==> config.mk <==
export PLATFORM = asap7
export DESIGN_NAME = regfile_wport_arbiter_flat
export DESIGN_NICKNAME = d
export VERILOG_FILES = /design/src/rtl/regfile_wport_arbiter_if.sv /design/src/rtl/regfile_wport_arbiter.sv /design/src/flat_wrapper.sv
export SDC_FILE = /design/constraint.sdc
export NUM_CORES = 1
export LEC_CHECK = 0
export BUFFER_PORTS_ARGS = -buffer_cell BUFx2_ASAP7_75t_R
export CAP_MARGIN = 30
export CELL_PAD_IN_SITES_DETAIL_PLACEMENT = 2
export CELL_PAD_IN_SITES_GLOBAL_PLACEMENT = 2
export CORE_UTILIZATION = 37
export CORNER = BC
export CTS_BUF_LIST = BUFx2_ASAP7_75t_R BUFx4_ASAP7_75t_R BUFx8_ASAP7_75t_R
export DETAILED_ROUTE_END_ITERATION = 16
export PLACE_DENSITY_LB_ADDON = 0.15
export SYNTH_ARGS = -nofsm -noshare
export SYNTH_HDL_FRONTEND = slang
export SYNTH_SLANG_ARGS = --single-unit
==> constraint.sdc <==
# times in ps, capacitances in fF
create_clock -name clk -period 350 [get_ports clk]
set_input_delay 35 -clock clk [delete_from_list [all_inputs] [get_ports clk]]
set_output_delay 35 -clock clk [all_outputs]
set_load 0.5 [all_outputs]
==> src/rtl/regfile_wport_arbiter_if.sv <==
// rtl/regfile_wport_arbiter_if.sv - bus bundle for the register-file write-port arbiter
//
// Purpose: groups the WB-stage request, long-latency result handshake,
// register-file write port, stall request and hazard-check signals.
// Ports (signals):
//   wb_we/wb_addr/wb_data       WB stage write request (master -> slave)
//   lu_valid/lu_addr/lu_data    long-latency result (master -> slave)
//   lu_ready                    FIFO can accept a result (slave -> master)
//   rf_we/rf_waddr/rf_wdata     register file write port (slave -> master)
//   stall_req                   one-cycle WB freeze request (slave -> master)
//   chk_addr1/2, pend_hit1/2    pending-write hazard lookup
//   fifo_count                  occupied FIFO entries
interface regfile_wport_arbiter_if #(
  parameter int DATA_W = 32,
  parameter int ADDR_W = 5,
  parameter int DEPTH  = 2
);
  localparam int CNT_W = $clog2(DEPTH) + 1;

  logic              wb_we;
  logic [ADDR_W-1:0] wb_addr;
  logic [DATA_W-1:0] wb_data;
  logic              lu_valid;
  logic              lu_ready;
  logic [ADDR_W-1:0] lu_addr;
  logic [DATA_W-1:0] lu_data;
  logic              rf_we;
  logic [ADDR_W-1:0] rf_waddr;
  logic [DATA_W-1:0] rf_wdata;
  logic              stall_req;
  logic [ADDR_W-1:0] chk_addr1;
  logic [ADDR_W-1:0] chk_addr2;
  logic              pend_hit1;
  logic              pend_hit2;
  logic [CNT_W-1:0]  fifo_count;

  modport master (
    output wb_we, wb_addr, wb_data,
    output lu_valid, lu_addr, lu_data,
    input  lu_ready,
    input  rf_we, rf_waddr, rf_wdata,
    input  stall_req,
    output chk_addr1, chk_addr2,
    input  pend_hit1, pend_hit2,
    input  fifo_count
  );

  modport slave (
    input  wb_we, wb_addr, wb_data,
    input  lu_valid, lu_addr, lu_data,
    output lu_ready,
    output rf_we, rf_waddr, rf_wdata,
    output stall_req,
    input  chk_addr1, chk_addr2,
    output pend_hit1, pend_hit2,
    output fifo_count
  );
endinterface

==> src/rtl/regfile_wport_arbiter.sv <==
// rtl/regfile_wport_arbiter.sv - register-file write-port arbiter between WB and long-latency unit
//
// Purpose: WB owns the single write port with fixed priority; long-latency
// results are parked in a small FIFO and drain into cycles WB leaves idle.
// A starvation counter raises stall_req once the FIFO head has been blocked
// STARVE_MAX cycles in a row. pend_hit flags reads of registers whose write
// is still parked.
// Ports:
//   clk   clock, rising edge
//   rst   asynchronous active-low reset
//   bus   regfile_wport_arbiter_if.slave (all handshake, write port and hazard signals)
module regfile_wport_arbiter #(
  parameter int DATA_W     = 32,
  parameter int ADDR_W     = 5,
  parameter int DEPTH      = 2,
  parameter int STARVE_MAX = 4
) (
  input  logic                         clk,
  input  logic                         rst,
  regfile_wport_arbiter_if.slave       bus
);
  localparam int PTR_W = $clog2(DEPTH);
  localparam int CNT_W = PTR_W + 1;
  localparam int ST_W  = $clog2(STARVE_MAX + 1);

  logic [ADDR_W-1:0] addr_mem [DEPTH];
  logic [DATA_W-1:0] data_mem [DEPTH];

  logic [PTR_W-1:0] wptr_q, wptr_d;
  logic [PTR_W-1:0] rptr_q, rptr_d;
  logic [CNT_W-1:0] cnt_q, cnt_d;
  logic [ST_W-1:0]  starve_q, starve_d;

  logic wb_claim;
  logic fifo_empty;
  logic push;
  logic pop;

  // Address 0 is the hard-wired zero register; writes to it are no-ops.
  assign wb_claim   = bus.wb_we && (bus.wb_addr != '0);
  assign fifo_empty = (cnt_q == '0);
  assign bus.lu_ready = (cnt_q < CNT_W'(DEPTH));

  // Accepted results to r0 are dropped, never parked.
  assign push = bus.lu_valid && bus.lu_ready && (bus.lu_addr != '0);
  assign pop  = rst && !wb_claim && !fifo_empty;

  // rst gating keeps the register file untouched while reset is held,
  // even if WB keeps requesting.
  assign bus.rf_we    = rst && (wb_claim || !fifo_empty);
  assign bus.rf_waddr = wb_claim ? bus.wb_addr : addr_mem[rptr_q];
  assign bus.rf_wdata = wb_claim ? bus.wb_data : data_mem[rptr_q];

  assign bus.stall_req  = (starve_q == ST_W'(STARVE_MAX));
  assign bus.fifo_count = cnt_q;

  always_comb begin
    wptr_d = push ? wptr_q + PTR_W'(1) : wptr_q;
    rptr_d = pop  ? rptr_q + PTR_W'(1) : rptr_q;
    cnt_d  = cnt_q;
    case ({push, pop})
      2'b10:   cnt_d = cnt_q + CNT_W'(1);
      2'b01:   cnt_d = cnt_q - CNT_W'(1);
      default: cnt_d = cnt_q;
    endcase
  end

  // Counts only cycles where a parked head is actually blocked by WB.
  always_comb begin
    starve_d = starve_q;
    if (pop || fifo_empty) begin
      starve_d = '0;
    end else if (wb_claim && (starve_q != ST_W'(STARVE_MAX))) begin
      starve_d = starve_q + ST_W'(1);
    end
  end

  // Scan entries from the head; only the first cnt_q slots hold live writes.
  always_comb begin
    logic [PTR_W-1:0] idx;
    bus.pend_hit1 = 1'b0;
    bus.pend_hit2 = 1'b0;
    idx = rptr_q;
    for (int k = 0; k < DEPTH; k++) begin
      idx = rptr_q + PTR_W'(k);
      if (CNT_W'(k) < cnt_q) begin
        if ((bus.chk_addr1 != '0) && (addr_mem[idx] == bus.chk_addr1)) bus.pend_hit1 = 1'b1;
        if ((bus.chk_addr2 != '0) && (addr_mem[idx] == bus.chk_addr2)) bus.pend_hit2 = 1'b1;
      end
    end
  end

  always_ff @(posedge clk or negedge rst) begin
    if (!rst) begin
      wptr_q   <= '0;
      rptr_q   <= '0;
      cnt_q    <= '0;
      starve_q <= '0;
    end else begin
      wptr_q   <= wptr_d;
      rptr_q   <= rptr_d;
      cnt_q    <= cnt_d;
      starve_q <= starve_d;
    end
  end

  // Payload storage needs no reset: occupancy alone decides validity.
  always_ff @(posedge clk) begin
    if (push) begin
      addr_mem[wptr_q] <= bus.lu_addr;
      data_mem[wptr_q] <= bus.lu_data;
    end
  end
endmodule

==> src/flat_wrapper.sv <==
// flat-port wrapper written by rule: the top's interface ports become plain ports
module regfile_wport_arbiter_flat 
#(
  parameter int DATA_W     = 32,
  parameter int ADDR_W     = 5,
  parameter int DEPTH      = 2,
  parameter int STARVE_MAX = 4
)
  (clk, rst, bus_wb_we, bus_wb_addr, bus_wb_data, bus_lu_valid, bus_lu_addr, bus_lu_data, bus_lu_ready, bus_rf_we, bus_rf_waddr, bus_rf_wdata, bus_stall_req, bus_chk_addr1, bus_chk_addr2, bus_pend_hit1, bus_pend_hit2, bus_fifo_count);
  regfile_wport_arbiter_if #(.DATA_W(DATA_W), .ADDR_W(ADDR_W), .DEPTH(DEPTH)) bus_i ();
  input  logic clk;
  input  logic rst;
  input wire logic [$bits(bus_i.wb_we)-1:0] bus_wb_we;
  input wire logic [$bits(bus_i.wb_addr)-1:0] bus_wb_addr;
  input wire logic [$bits(bus_i.wb_data)-1:0] bus_wb_data;
  input wire logic [$bits(bus_i.lu_valid)-1:0] bus_lu_valid;
  input wire logic [$bits(bus_i.lu_addr)-1:0] bus_lu_addr;
  input wire logic [$bits(bus_i.lu_data)-1:0] bus_lu_data;
  output wire logic [$bits(bus_i.lu_ready)-1:0] bus_lu_ready;
  output wire logic [$bits(bus_i.rf_we)-1:0] bus_rf_we;
  output wire logic [$bits(bus_i.rf_waddr)-1:0] bus_rf_waddr;
  output wire logic [$bits(bus_i.rf_wdata)-1:0] bus_rf_wdata;
  output wire logic [$bits(bus_i.stall_req)-1:0] bus_stall_req;
  input wire logic [$bits(bus_i.chk_addr1)-1:0] bus_chk_addr1;
  input wire logic [$bits(bus_i.chk_addr2)-1:0] bus_chk_addr2;
  output wire logic [$bits(bus_i.pend_hit1)-1:0] bus_pend_hit1;
  output wire logic [$bits(bus_i.pend_hit2)-1:0] bus_pend_hit2;
  output wire logic [$bits(bus_i.fifo_count)-1:0] bus_fifo_count;
  assign bus_i.wb_we = bus_wb_we;
  assign bus_i.wb_addr = bus_wb_addr;
  assign bus_i.wb_data = bus_wb_data;
  assign bus_i.lu_valid = bus_lu_valid;
  assign bus_i.lu_addr = bus_lu_addr;
  assign bus_i.lu_data = bus_lu_data;
  assign bus_lu_ready = bus_i.lu_ready;
  assign bus_rf_we = bus_i.rf_we;
  assign bus_rf_waddr = bus_i.rf_waddr;
  assign bus_rf_wdata = bus_i.rf_wdata;
  assign bus_stall_req = bus_i.stall_req;
  assign bus_i.chk_addr1 = bus_chk_addr1;
  assign bus_i.chk_addr2 = bus_chk_addr2;
  assign bus_pend_hit1 = bus_i.pend_hit1;
  assign bus_pend_hit2 = bus_i.pend_hit2;
  assign bus_fifo_count = bus_i.fifo_count;
  regfile_wport_arbiter #(.DATA_W(DATA_W), .ADDR_W(ADDR_W), .DEPTH(DEPTH), .STARVE_MAX(STARVE_MAX)) u_core (.clk(clk), .rst(rst), .bus(bus_i));
endmodule
## Word level (Yosys, flattened, before mapping)

Memories as Yosys holds them, arrays and structs flattened.
Cells that the tools add are included.

| word-level totals | value |
|---|---|
| register bits after elaboration | 7 |
| memory bits (writable) | 74 |
| memories | 2 |

| operators by class | value |
|---|---|
| add/subtract/negate cells | 5 |
| magnitude comparators | 3 |
| eq/ne operators | 8 |
| multiplexer cells | 15 |
| reductions and logical operators | 22 |

Memories:

| name | depth | bits a word | read ports | clocked after memory_dff | write ports | line | source |
|---|---|---|---|---|---|---|---|
| u_core.data_mem | 2 | 32 | 1 | 0 | 1 | regfile_wport_arbiter.sv:27 | `logic [DATA_W-1:0] data_mem [DEPTH];` |
| u_core.addr_mem | 2 | 5 | 2 | 0 | 1 | regfile_wport_arbiter.sv:26 | `logic [ADDR_W-1:0] addr_mem [DEPTH];` |

Operators with widths:

| kind | count |
|---|---|
| $mux W32 | 1 |
| $eq A5 B5 Y1 | 4 |
| $reduce_bool A5 Y1 | 4 |
| $logic_and A1 B1 Y1 | 11 |
| $mux W1 | 10 |
| $mux W3 | 2 |
| $mux W5 | 1 |
| $lt A1 B2 Y1 const A | 2 |
| $pmux W2 S2 | 1 |
| $reduce_bool A2 Y1 | 2 |
| $add A3 B1 Y3 const B | 1 |
| $eq A3 B3 Y1 const B | 1 |
| $ne A3 B3 Y1 const B | 1 |
| $add A1 B1 Y1 const B | 2 |
| $add A2 B1 Y2 const B | 1 |
| $eq A2 B1 Y1 const B | 1 |
| $eq A2 B2 Y1 const B | 1 |
| $logic_not A1 Y1 | 2 |
| $logic_not A2 Y1 | 1 |
| $logic_or A1 B1 Y1 | 2 |
| $lt A2 B2 Y1 const B | 1 |
| $sub A2 B1 Y2 const B | 1 |

## Logic depth before layout (Yosys ltp)

Gate-level depths: netlist (run 1).

| depth | value |
|---|---|
| depth in word-level cells | 7 |
| depth in mapped cells | 7 |

## Worst setup path after synthesis (run 1)

No wires, ideal clock.

| timing | value |
|---|---|
| kind | reg-to-output |
| start | reg u_core.rptr_q |
| end | out bus_pend_hit1 |
| arrival | 180.8 ps |
| required time | 315.0 ps |
| setup slack | 134.2 ps |
| stages on the path, launching flop included | 8 |
| buffers on the path | 1 |
| path through | DFFASRHQNx1 BUFx6f AND2x2 AO21x2 XOR2x2 AND4x1 AND4x1 AO21x2 |

| between the ends | value |
|---|---|
| word-level cells in the longest chain between the ends | 7 |
| elaborated cells on any way between the ends | 10 |

Ends and longest elaborated chain:

| what | line | source |
|---|---|---|
| start: declaration | regfile_wport_arbiter.sv:30 | `logic [PTR_W-1:0] rptr_q, rptr_d;` |
| start signal: assignment | regfile_wport_arbiter.sv:101 | `rptr_q <= rptr_d;` |
| $mem_v2 Z2 W5 * | - |  |
| $eq A5 B5 Y1 | regfile_wport_arbiter.sv:87 | `if ((bus.chk_addr1 != '0) && (addr_mem[idx] == bus.chk_addr1)) bus.pend_hit1 = 1'b1;` |
| $logic_and A1 B1 Y1 | regfile_wport_arbiter.sv:87 |  |
| $mux W1 | regfile_wport_arbiter.sv:87 |  |
| $mux W1 | regfile_wport_arbiter.sv:86 | `if (CNT_W'(k) < cnt_q) begin` |
| $mux W1 | regfile_wport_arbiter.sv:87 |  |
| $mux W1 * | regfile_wport_arbiter.sv:86 |  |
| end: declaration | flat_wrapper.sv:26 | `output wire logic [$bits(bus_i.pend_hit1)-1:0] bus_pend_hit1;` |

Every way passes the cells marked *; elsewhere a longest branch is shown, timed or not.

## Final worst setup path (run 1)

| timing | value |
|---|---|
| start | reg u_core.rptr_q |
| end | out bus_rf_wdata[22] |

| between the ends | value |
|---|---|
| word-level cells in the longest chain between the ends | 2 |

Ends and longest elaborated chain:

| what | line | source |
|---|---|---|
| $mem_v2 Z2 W32 | - |  |
| $mux W32 | regfile_wport_arbiter.sv:52 | `assign bus.rf_wdata = wb_claim ? bus.wb_data : data_mem[rptr_q];` |
| end: declaration | flat_wrapper.sv:22 | `output wire logic [$bits(bus_i.rf_wdata)-1:0] bus_rf_wdata;` |

Every way passes these cells.

==> results of run 1 <==
[timing repair]
action	4_1_cts	5_1_grt
setup endpoints to repair	0	8
hold endpoints to repair	53	7
hold buffers	32	4
resized for setup	0	0
setup buffers	0	2
[per-layer routing]
layer / up-vias / GRT usage
M1: 1931 / -
M2: 2510 / 0.165
M3: 201 / 0.165
M4: 79 / 0.0302
M5: 0 / 0.0307
M6: 0 / 0
M7: - / 0
[synth_stat cells]
master / number / area (um^2)
NOR2x1: 80 / 7.00
OR4x1: 1 / 0.102
TIEHIx1: 1 / 0.0437
OA211x2: 34 / 3.97
BUFx6f: 9 / 1.31
BUFx3: 11 / 0.962
OR2x2: 1 / 0.0875
AO21x2: 21 / 2.14
AND3x1: 8 / 0.700
BUFx12f: 1 / 0.262
NAND2x1: 35 / 3.06
OA21x2: 2 / 0.204
AND2x4: 3 / 0.437
DFFHQNx1: 74 / 21.6
DFFASRHQNx1: 7 / 2.65
AND2x2: 10 / 0.875
INVx1: 38 / 1.66
INVx2: 1 / 0.0583
AO21x1: 104 / 9.10
XOR2x2: 20 / 3.21
AND4x1: 7 / 0.714
XNOR2x2: 4 / 0.642
BUFx2: 12 / 0.875
OR5x1: 4 / 0.467
AND3x2: 1 / 0.102
[area by class of cell]
| cell class | count | share of cell area |
|---|---|---|
| clock buffers | 10 | 0.0131 |
| clock inverters | 5 | 0.00539 |
| inverters | 39 | 0.0227 |
| multi-input cells | 335 | 0.433 |
| flip-flops and latches | 81 | 0.320 |
| well taps | 94 | 0.0362 |
| tie cells | 7 | 0.00404 |
| repair buffers | 171 | 0.166 |
[where the power goes]
group / switching, mW / internal [mW] / total, mW
registers: 0.148 / 0.669 / 0.817
clock network: 0.125 / 0.0734 / 0.198
logic: 0.455 / 0.655 / 1.11
total: 0.728 / 1.40 / 2.12
[kinds of logic (layout without fill, tap and decap cells)]
logic type      count (synthesis)  count (layout)
compound gates                161             161
simple gates                  150             150
flops                          81              81
buf+inv                        72             225
xor+xnor                       24              24
other cells                     1               7
[sequential cells by signal, summed over array words and instances (netlist names)]
register	flops
u_core.data_mem	64
u_core.addr_mem	10
u_core.starve_q	3
u_core.bus.fifo_count	2
u_core.rptr_q	1
u_core.wptr_q	1
[stage by stage]
step	util	hold WS, ps	instance area, um^2
2_1_floorplan	-	18.1	62.5
3_3_place_gp	0.437	39.6	71.6
3_5_place_dp	0.437	39.9	71.6
4_1_cts	0.460	0.390	75.3
5_1_grt	0.463	0.856	75.8
6_report	0.463	3.00	75.8
[worst min-delay path by stage]
stage          slack (ps)                  endpoint
5_1_grt               0.9     u_core.addr_mem[0][1]
2_1_floorplan          18  u_core.bus.fifo_count[0]
6_report                3     u_core.addr_mem[0][1]
3_5_place_dp           40        u_core.starve_q[1]
4_1_cts               0.4     u_core.addr_mem[0][4]
3_3_place_gp           40        u_core.starve_q[1]
==> impl_metrics.yaml, run 1 <==
sta:
  fin_ws_ps: 19.1
  rsz0062_at_grt: "no"
  slew_violations: 0
  final.setup.tns_ps: 0
  tightest_slew_ps: 205
  period_share: 0.945
  min_period_ps: 331
  finClkSkew_ps: 2.78
  slew_headroom: 0.359
  finalHoldViolCount: 0
  setup_viol: 0
  clock.fmax_mhz: 3020
critical_path:
  crit_required_ps: 315
  crit_chain: "INVx2 > BUFx6f > OA211x2 > AO21x1 > BUFx2"
  cp_num_buf_inv: 3
  cp_slowest_stage_delay_ps: 56
  reg2reg_depth: 4
  arrival_ps: 296
  cp-endpoint: "bus_rf_wdata[22]"
  crit_start: "u_core.rptr_q"
  r2r-start: "u_core.bus.fifo_count[1]"
  cp-start-kind: "flop"
  cp-end-kind: "output port"
  rrSetupSlack_ps: 130
  path_delay_family: "compound AO/OA/AOI/OAI gates"
  critPathSlowestCell: "OA211x2"
  worstSetupPathType: "flop to output port"
  crit_path_max_fanout: 64
  crit_cells: 5
  r2r-end: "u_core.data_mem[1][14]"
clock_tree:
  ctsHtreeMaxLevel: 3
  root_buffer: "BUFx4"
  cts.path.max_buffers: 2
  cts_tree: "done"
  insertion_delay_ps: 48
  cts_sinks: 81
  numCtsBuffers: 9
  cts.clk_slew.worst_paths_ps: 19
min_path:
  hold_depth: 2
  hp-class: "primary input to flop"
  hp-start: "bus_lu_addr[1]"
run_status:
  status: "finished, final reports clean"
place:
  place_ws_ps: 94.3
  io_buffers: 131
  dpl.cell_count: 689
  gp_congestion: 0.532
  dp_hpwl_um: 1040
yosys:
  syn-cell-area_um2: 62.2
  synth_compound_area_frac: 0.248
  yosys_warnings: 1
  synth-xor-area-share: 0.0619
  yosys_register_bits: 81
  synth.distinct_cells: 25
  ys_seq_area_frac: 0.390
  yosys.area_share.simple: 0.218
  synth_comb_area_leader: "compound AO/OA/AOI/OAI gates"
  synth_area_per_cell_um2: 0.127
  postSynthCellCount: 489
  synth-adder-area-share: 0
route:
  routedWlPerCell_um: 2.00
  wl_m4_um: 99
  postRouteAntennaNets: 0
  drt_first_pass_iters: 3
  vias: 4721
  drt-vias-per-instance: 6.36
  m2Wirelength_um: 594
  drtIter0Drc: 68
  wl_um: 1490
  wl_m3_um: 716
  top_layer_used: "M5"
  drc_errors: 0
finish:
  diodes: 0
  area_growth_pct: 21.8
  multi_input_area_um2: 32.8
  drive_above_1_share: 0.437
  fin_nets: 732
  final_cell_mix: "168 x BUFx2, 104 x AO21x1, 80 x NOR2x1, 74 x DFFHQNx1, 38 x INVx1"
  layout_commonest_cell: "BUFx2"
  final-instance-count-excl-fill: 742
  fillCellCount: 1144
  regArea_um2: 24.2
global_route:
  grt_pass1_wl_um: 2320
  grt-ovfl-total: 0
  grt_max_degree: 75
  grt_pass1_vias: 4844
  track_usage: 0.0803
power_and_ir_drop:
  p_leak_nw: 44.2
  total_power_mw: 2.12
  p_per_area_mw_per_mm2: 28000
  peakVddDrop_mv: 5.85
floorplanning:
  die_area_um2: 224
  start_util: 0.380
  core_um2: 164
  pin_count: 132
  placement_rows: 47
  dieWidth_um: 15.0
  die_h_um: 15.0
flow_run:
  maxCapViolCount: 0
Power figures use the tool's default switching activity.
==> run 2, diff against run 1 <==
==> constraint.sdc (replaced) <==
# times in ps, capacitances in fF
create_clock -name clk -period 350 [get_ports clk]
set_input_delay 35 -clock clk [delete_from_list [all_inputs] [get_ports clk]]
set_output_delay 35 -clock clk [all_outputs]
set_load 2 [all_outputs]
==> run 2 against run 1 <==
Net effect: non-clock buffer count grew 3; routed wire length shrank 0.54%; combinational power is essentially flat; die area is the same; critical path depth is the same; worst setup slack gained 15 ps; largest power group unchanged.
==> impl_metrics.yaml, run 2 (synthesis results as in run 1) <==
finish:
  top_regs: "u_core.data_mem: 64 flops, u_core.addr_mem: 10 flops, u_core.starve_q: 3 flops"
  drive_above_1_share: 0.440
  top_register: "u_core.data_mem"
  multi_input_area_um2: 32.8
  diodes: 0
  final_cell_mix: "170 x BUFx2, 104 x AO21x1, 80 x NOR2x1, 74 x DFFHQNx1, 38 x INVx1"
  regArea_um2: 24.2
  fin_nets: 735
  layout_commonest_cell: "BUFx2"
  area_growth_pct: 22.5
  fillCellCount: 1158
  largest_reg_flops: 64
sta:
  tightest_slew_ps: 167
  final.setup.tns_ps: 0
  setup_viol: 0
  rsz0062_at_grt: "no"
  min_period_ps: 316
  hold_slack_ps: 11.4
  finalHoldViolCount: 0
  slew_violations: 0
  finClkSkew_ps: 2.52
  clock.fmax_mhz: 3160
  slew_headroom: 0.479
  period_share: 0.904
route:
  routedWlPerCell_um: 1.98
  postRouteAntennaNets: 0
  drt-vias-per-instance: 6.36
  drc_errors: 0
  vias: 4744
  wl_um: 1480
  drt_first_pass_iters: 4
  drtIter0Drc: 71
place:
  io_buffers: 131
  dp_hpwl_um: 1020
  gp_congestion: 0.533
floorplanning:
  placement_rows: 47
  die_area_um2: 224
  start_util: 0.380
  core_um2: 164
  pin_count: 132
  dieWidth_um: 15.0
  die_h_um: 15.0
critical_path:
  rrSetupSlack_ps: 139
  cp-endpoint: "bus_rf_wdata[0]"
  path_delay_family: "compound AO/OA/AOI/OAI gates"
  crit_chain: "INVx2 > BUFx6f > OA211x2 > AO21x1 > BUFx2"
  r2r-end: "u_core.data_mem[1][5]"
  cp_slowest_stage_delay_ps: 52
  crit_start: "u_core.rptr_q"
  cp-end-kind: "output port"
  crit_cells: 5
  cp-start-kind: "flop"
  critPathSlowestCell: "DFFASRHQNx1"
  arrival_ps: 281
  cp_num_buf_inv: 3
  crit_path_max_fanout: 64
  reg2reg_depth: 4
  worstSetupPathType: "flop to output port"
  crit_required_ps: 315
  r2r-start: "u_core.bus.fifo_count[1]"
clock_tree:
  cts_sinks: 81
  cts_resized: 0
  root_buffer: "BUFx4"
  ctsHtreeMaxLevel: 3
  cts_tree: "done"
  cts.path.max_buffers: 2
  cts.clk_slew.worst_paths_ps: 19
  numCtsBuffers: 9
  insertion_delay_ps: 48
global_route:
  grt-ovfl-total: 0
  grt_pass1_vias: 4926
  track_usage: 0.0810
  grt_max_degree: 75
  grt_pass1_wl_um: 2360
power_and_ir_drop:
  p_per_area_mw_per_mm2: 28500
  p_leak_nw: 44.5
  peakVddDrop_mv: 5.91
run_status:
  status: "finished, final reports clean"
min_path:
  hp-class: "primary input to flop"
flow_run:
  maxCapViolCount: 0
run 2: changes by cell type in the layout (fill, tap and decap cells not counted):
cell / before / now
BUFx2: 168 / 170
BUFx8: 0 / 2
INVx2: 2 / 3
INVx3: 1 / 2
INVx4: 2 / 1
INVx5: 1 / 0
run 2: repair_timing:
item	in CTS	in global routing
setup buffers	0	2
hold buffers	32	7
endpoints found under the setup margin	0	8
hold endpoints to repair	54	9
run 2: area by class of cell:
type                            count  share of cell area
Clock buffer                       11              0.0166
Tie cell                            7             0.00402
Tap cell                           94              0.0360
Multi-Input combinational cell    335               0.430
Clock inverter                      5             0.00459
Timing Repair Buffer              174               0.168
Inverter                           39              0.0226
Sequential cell                    81               0.318
run 2: worst min-delay path by stage:
stage | from | slack [ps] | cells past startpoint | end
final | bus_lu_data[8] | 11 | 3 | u_core.data_mem[0][8]
after global routing | bus_lu_data[8] | 8 | 3 | u_core.data_mem[1][8]
after CTS | bus_lu_data[1] | 0.2 | 2 | u_core.data_mem[1][1]
after detailed placement | rst | 40 | 1 | u_core.starve_q[1]
after global placement | rst | 39 | 1 | u_core.starve_q[1]
after floorplan | rst | 18 | 0 | u_core.bus.fifo_count[0]
run 2: through the flow:
stage / area [um^2] / instances / setup slack [ps] / total power, mW / util
6_report: 76.2 / 746 / 33.7 / 2.17 / 0.465
5_1_grt: 76.2 / 746 / 24.1 / 2.26 / 0.465
4_1_cts: 75.5 / 737 / 38.8 / 2.18 / 0.461
3_5_place_dp: 71.6 / 689 / 91.8 / 1.96 / 0.437
3_3_place_gp: 71.6 / 689 / 96.2 / 1.94 / 0.437
2_1_floorplan: 62.5 / 495 / 132 / 1.82 / -
run 2: routing by layer:
layer | track usage | vias to the layer above | wire length [um]
M7 | 0 | - | 0
M6 | 0 | 0 | 0
M5 | 0.0345 | 2 | 73
M4 | 0.0239 | 77 | 76
M3 | 0.160 | 200 | 712
M2 | 0.177 | 2527 | 615
M1 | - | 1938 | -
run 2: worst reg2reg max path, stage by stage, from the launching register on:
cell         delay [ps]
DFFASRHQNx1          53
AND3x2               34
AND2x4               56
NOR2x1               46
AO21x2               22
run 2: power by group:
part	switching (mW)	internal, mW
Clock	0.122	0.0935
Combinational	0.492	0.651
Sequential	0.148	0.669
Total	0.762	1.41
==> run 3, diff against run 2 <==
--- a/config.mk
+++ b/config.mk
@@ -14,6 +14,7 @@
 export CTS_BUF_LIST = BUFx2_ASAP7_75t_R BUFx4_ASAP7_75t_R BUFx8_ASAP7_75t_R
 export DETAILED_ROUTE_END_ITERATION = 16
 export PLACE_DENSITY_LB_ADDON = 0.15
+export RECOVER_POWER = 25
 export SYNTH_ARGS = -nofsm -noshare
 export SYNTH_HDL_FRONTEND = slang
 export SYNTH_SLANG_ARGS = --single-unit
==> run 3 against run 2 <==
Net effect: via count is 0.48% lower; utilization is 0.089 points lower; sequential cell count unchanged; critical path type unchanged; critical endpoint is now bus_rf_wdata[5].
==> impl_metrics.yaml, run 3 (synthesis results as in run 1) <==
route:
  drt_first_pass_iters: 4
  vias: 4721
  drtIter0Drc: 68
  postRouteAntennaNets: 0
  routedWlPerCell_um: 1.98
  wl_um: 1480
  drc_errors: 0
  drt-vias-per-instance: 6.33
clock_tree:
  cts.clk_slew.worst_paths_ps: 19
  cts_sinks: 81
  ctsHtreeMaxLevel: 3
  cts_tree: "done"
  root_buffer: "BUFx4"
  numCtsBuffers: 9
  insertion_delay_ps: 48
  cts.path.max_buffers: 2
  cts_resized: 0
critical_path:
  r2r-start: "u_core.bus.fifo_count[1]"
  cp_slowest_stage_delay_ps: 53
  crit_cells: 5
  crit_chain: "INVx2 > BUFx6f > OA211x2 > AO21x1 > BUFx2"
  path_delay_family: "compound AO/OA/AOI/OAI gates"
  crit_required_ps: 315
  reg2reg_depth: 4
  cp-endpoint: "bus_rf_wdata[5]"
  crit_path_max_fanout: 64
  crit_start: "u_core.rptr_q"
  cp-end-kind: "output port"
  cp_num_buf_inv: 3
  critPathSlowestCell: "OA211x2"
  rrSetupSlack_ps: 78
  worstSetupPathType: "flop to output port"
  arrival_ps: 285
  r2r-end: "u_core.data_mem[1][5]"
  cp-start-kind: "flop"
floorplanning:
  die_area_um2: 224
  die_h_um: 15.0
  core_um2: 164
  placement_rows: 47
  start_util: 0.380
  dieWidth_um: 15.0
  pin_count: 132
global_route:
  grt_max_degree: 75
  track_usage: 0.0810
  grt_pass1_wl_um: 2360
  grt_pass1_vias: 4926
  grt-ovfl-total: 0
sta:
  finClkSkew_ps: 2.52
  rsz0062_at_grt: "no"
  slew_headroom: 0.179
  period_share: 0.914
  tightest_slew_ps: 263
  finalHoldViolCount: 0
  min_period_ps: 320
  final.setup.tns_ps: 0
  slew_violations: 0
  clock.fmax_mhz: 3130
  setup_viol: 0
place:
  dp_hpwl_um: 1020
  io_buffers: 131
  gp_congestion: 0.533
power_and_ir_drop:
  peakVddDrop_mv: 5.91
  p_leak_nw: 44.3
  p_per_area_mw_per_mm2: 28700
  total_power_mw: 2.18
finish:
  drive_above_1_share: 0.439
  top_register: "u_core.data_mem"
  fin_nets: 735
  area_growth_pct: 22.3
  layout_commonest_cell: "BUFx2"
  diodes: 0
  largest_reg_flops: 64
  top_regs: "u_core.data_mem: 64 flops, u_core.addr_mem: 10 flops, u_core.starve_q: 3 flops"
  fillCellCount: 1160
  final_cell_mix: "171 x BUFx2, 104 x AO21x1, 80 x NOR2x1, 74 x DFFHQNx1, 38 x INVx1"
flow_run:
  maxCapViolCount: 0
run_status:
  status: "finished, final reports clean"
min_path:
  hp-class: "primary input to flop"
## run 3: through the flow
stage	hold WS, ps	setup slack (ps)	area [um^2]	cells	util
2_1_floorplan	18.1	132	62.5	495	-
3_3_place_gp	39.4	96.2	71.6	689	0.437
3_5_place_dp	39.9	91.8	71.6	689	0.437
4_1_cts	0.205	38.8	75.5	737	0.461
5_1_grt	8.08	24.1	76.1	746	0.465
6_report	11.5	30.1	76.1	746	0.465
## run 3: how the worst min path moves through the flow
| stage | startpoint | to | slack (ps) | cells past startpoint |
|---|---|---|---|---|
| final | bus_lu_data[8] | u_core.data_mem[1][8] | 11 | 3 |
| after global routing | bus_lu_data[8] | u_core.data_mem[1][8] | 8 | 3 |
| after CTS | bus_lu_data[1] | u_core.data_mem[1][1] | 0.2 | 2 |
| after detailed placement | rst | u_core.starve_q[1] | 40 | 1 |
| after global placement | rst | u_core.starve_q[1] | 39 | 1 |
| after floorplan | rst | u_core.bus.fifo_count[0] | 18 | 0 |
## run 3: power breakdown
part	internal (mW)	switching, mW
clock network	0.0935	0.122
logic	0.662	0.491
registers	0.669	0.147
total	1.42	0.760
## run 3: layout make-up
class / count / area (um^2) / area share
Multi-Input combinational cell: 335 / 32.7 / 0.429
Sequential cell: 81 / 24.2 / 0.319
Timing Repair Buffer: 174 / 12.8 / 0.168
Tap cell: 94 / 2.74 / 0.0360
Inverter: 39 / 1.72 / 0.0226
Clock buffer: 11 / 1.27 / 0.0167
Clock inverter: 5 / 0.350 / 0.00460
Tie cell: 7 / 0.306 / 0.00402
## run 3: tightest hold or removal path: stages
cell and delay [ps]:
BUFx2 10, BUFx2 13, AO21x1 14
## run 3: repair_timing
action                                  4_1_cts  5_1_grt
endpoints found under the hold margin        54        9
setup buffers                                 0        2
hold buffers                                 32        7
endpoints found under the setup margin        0        8
## run 3: routing by layer
metal	track usage	wire [um]	vias up
M7	0	0	-
M4	0.0239	75	77
M5	0.0345	73	2
M2	0.177	619	2504
M6	0	0	0
M1	-	-	1938
M3	0.160	707	200
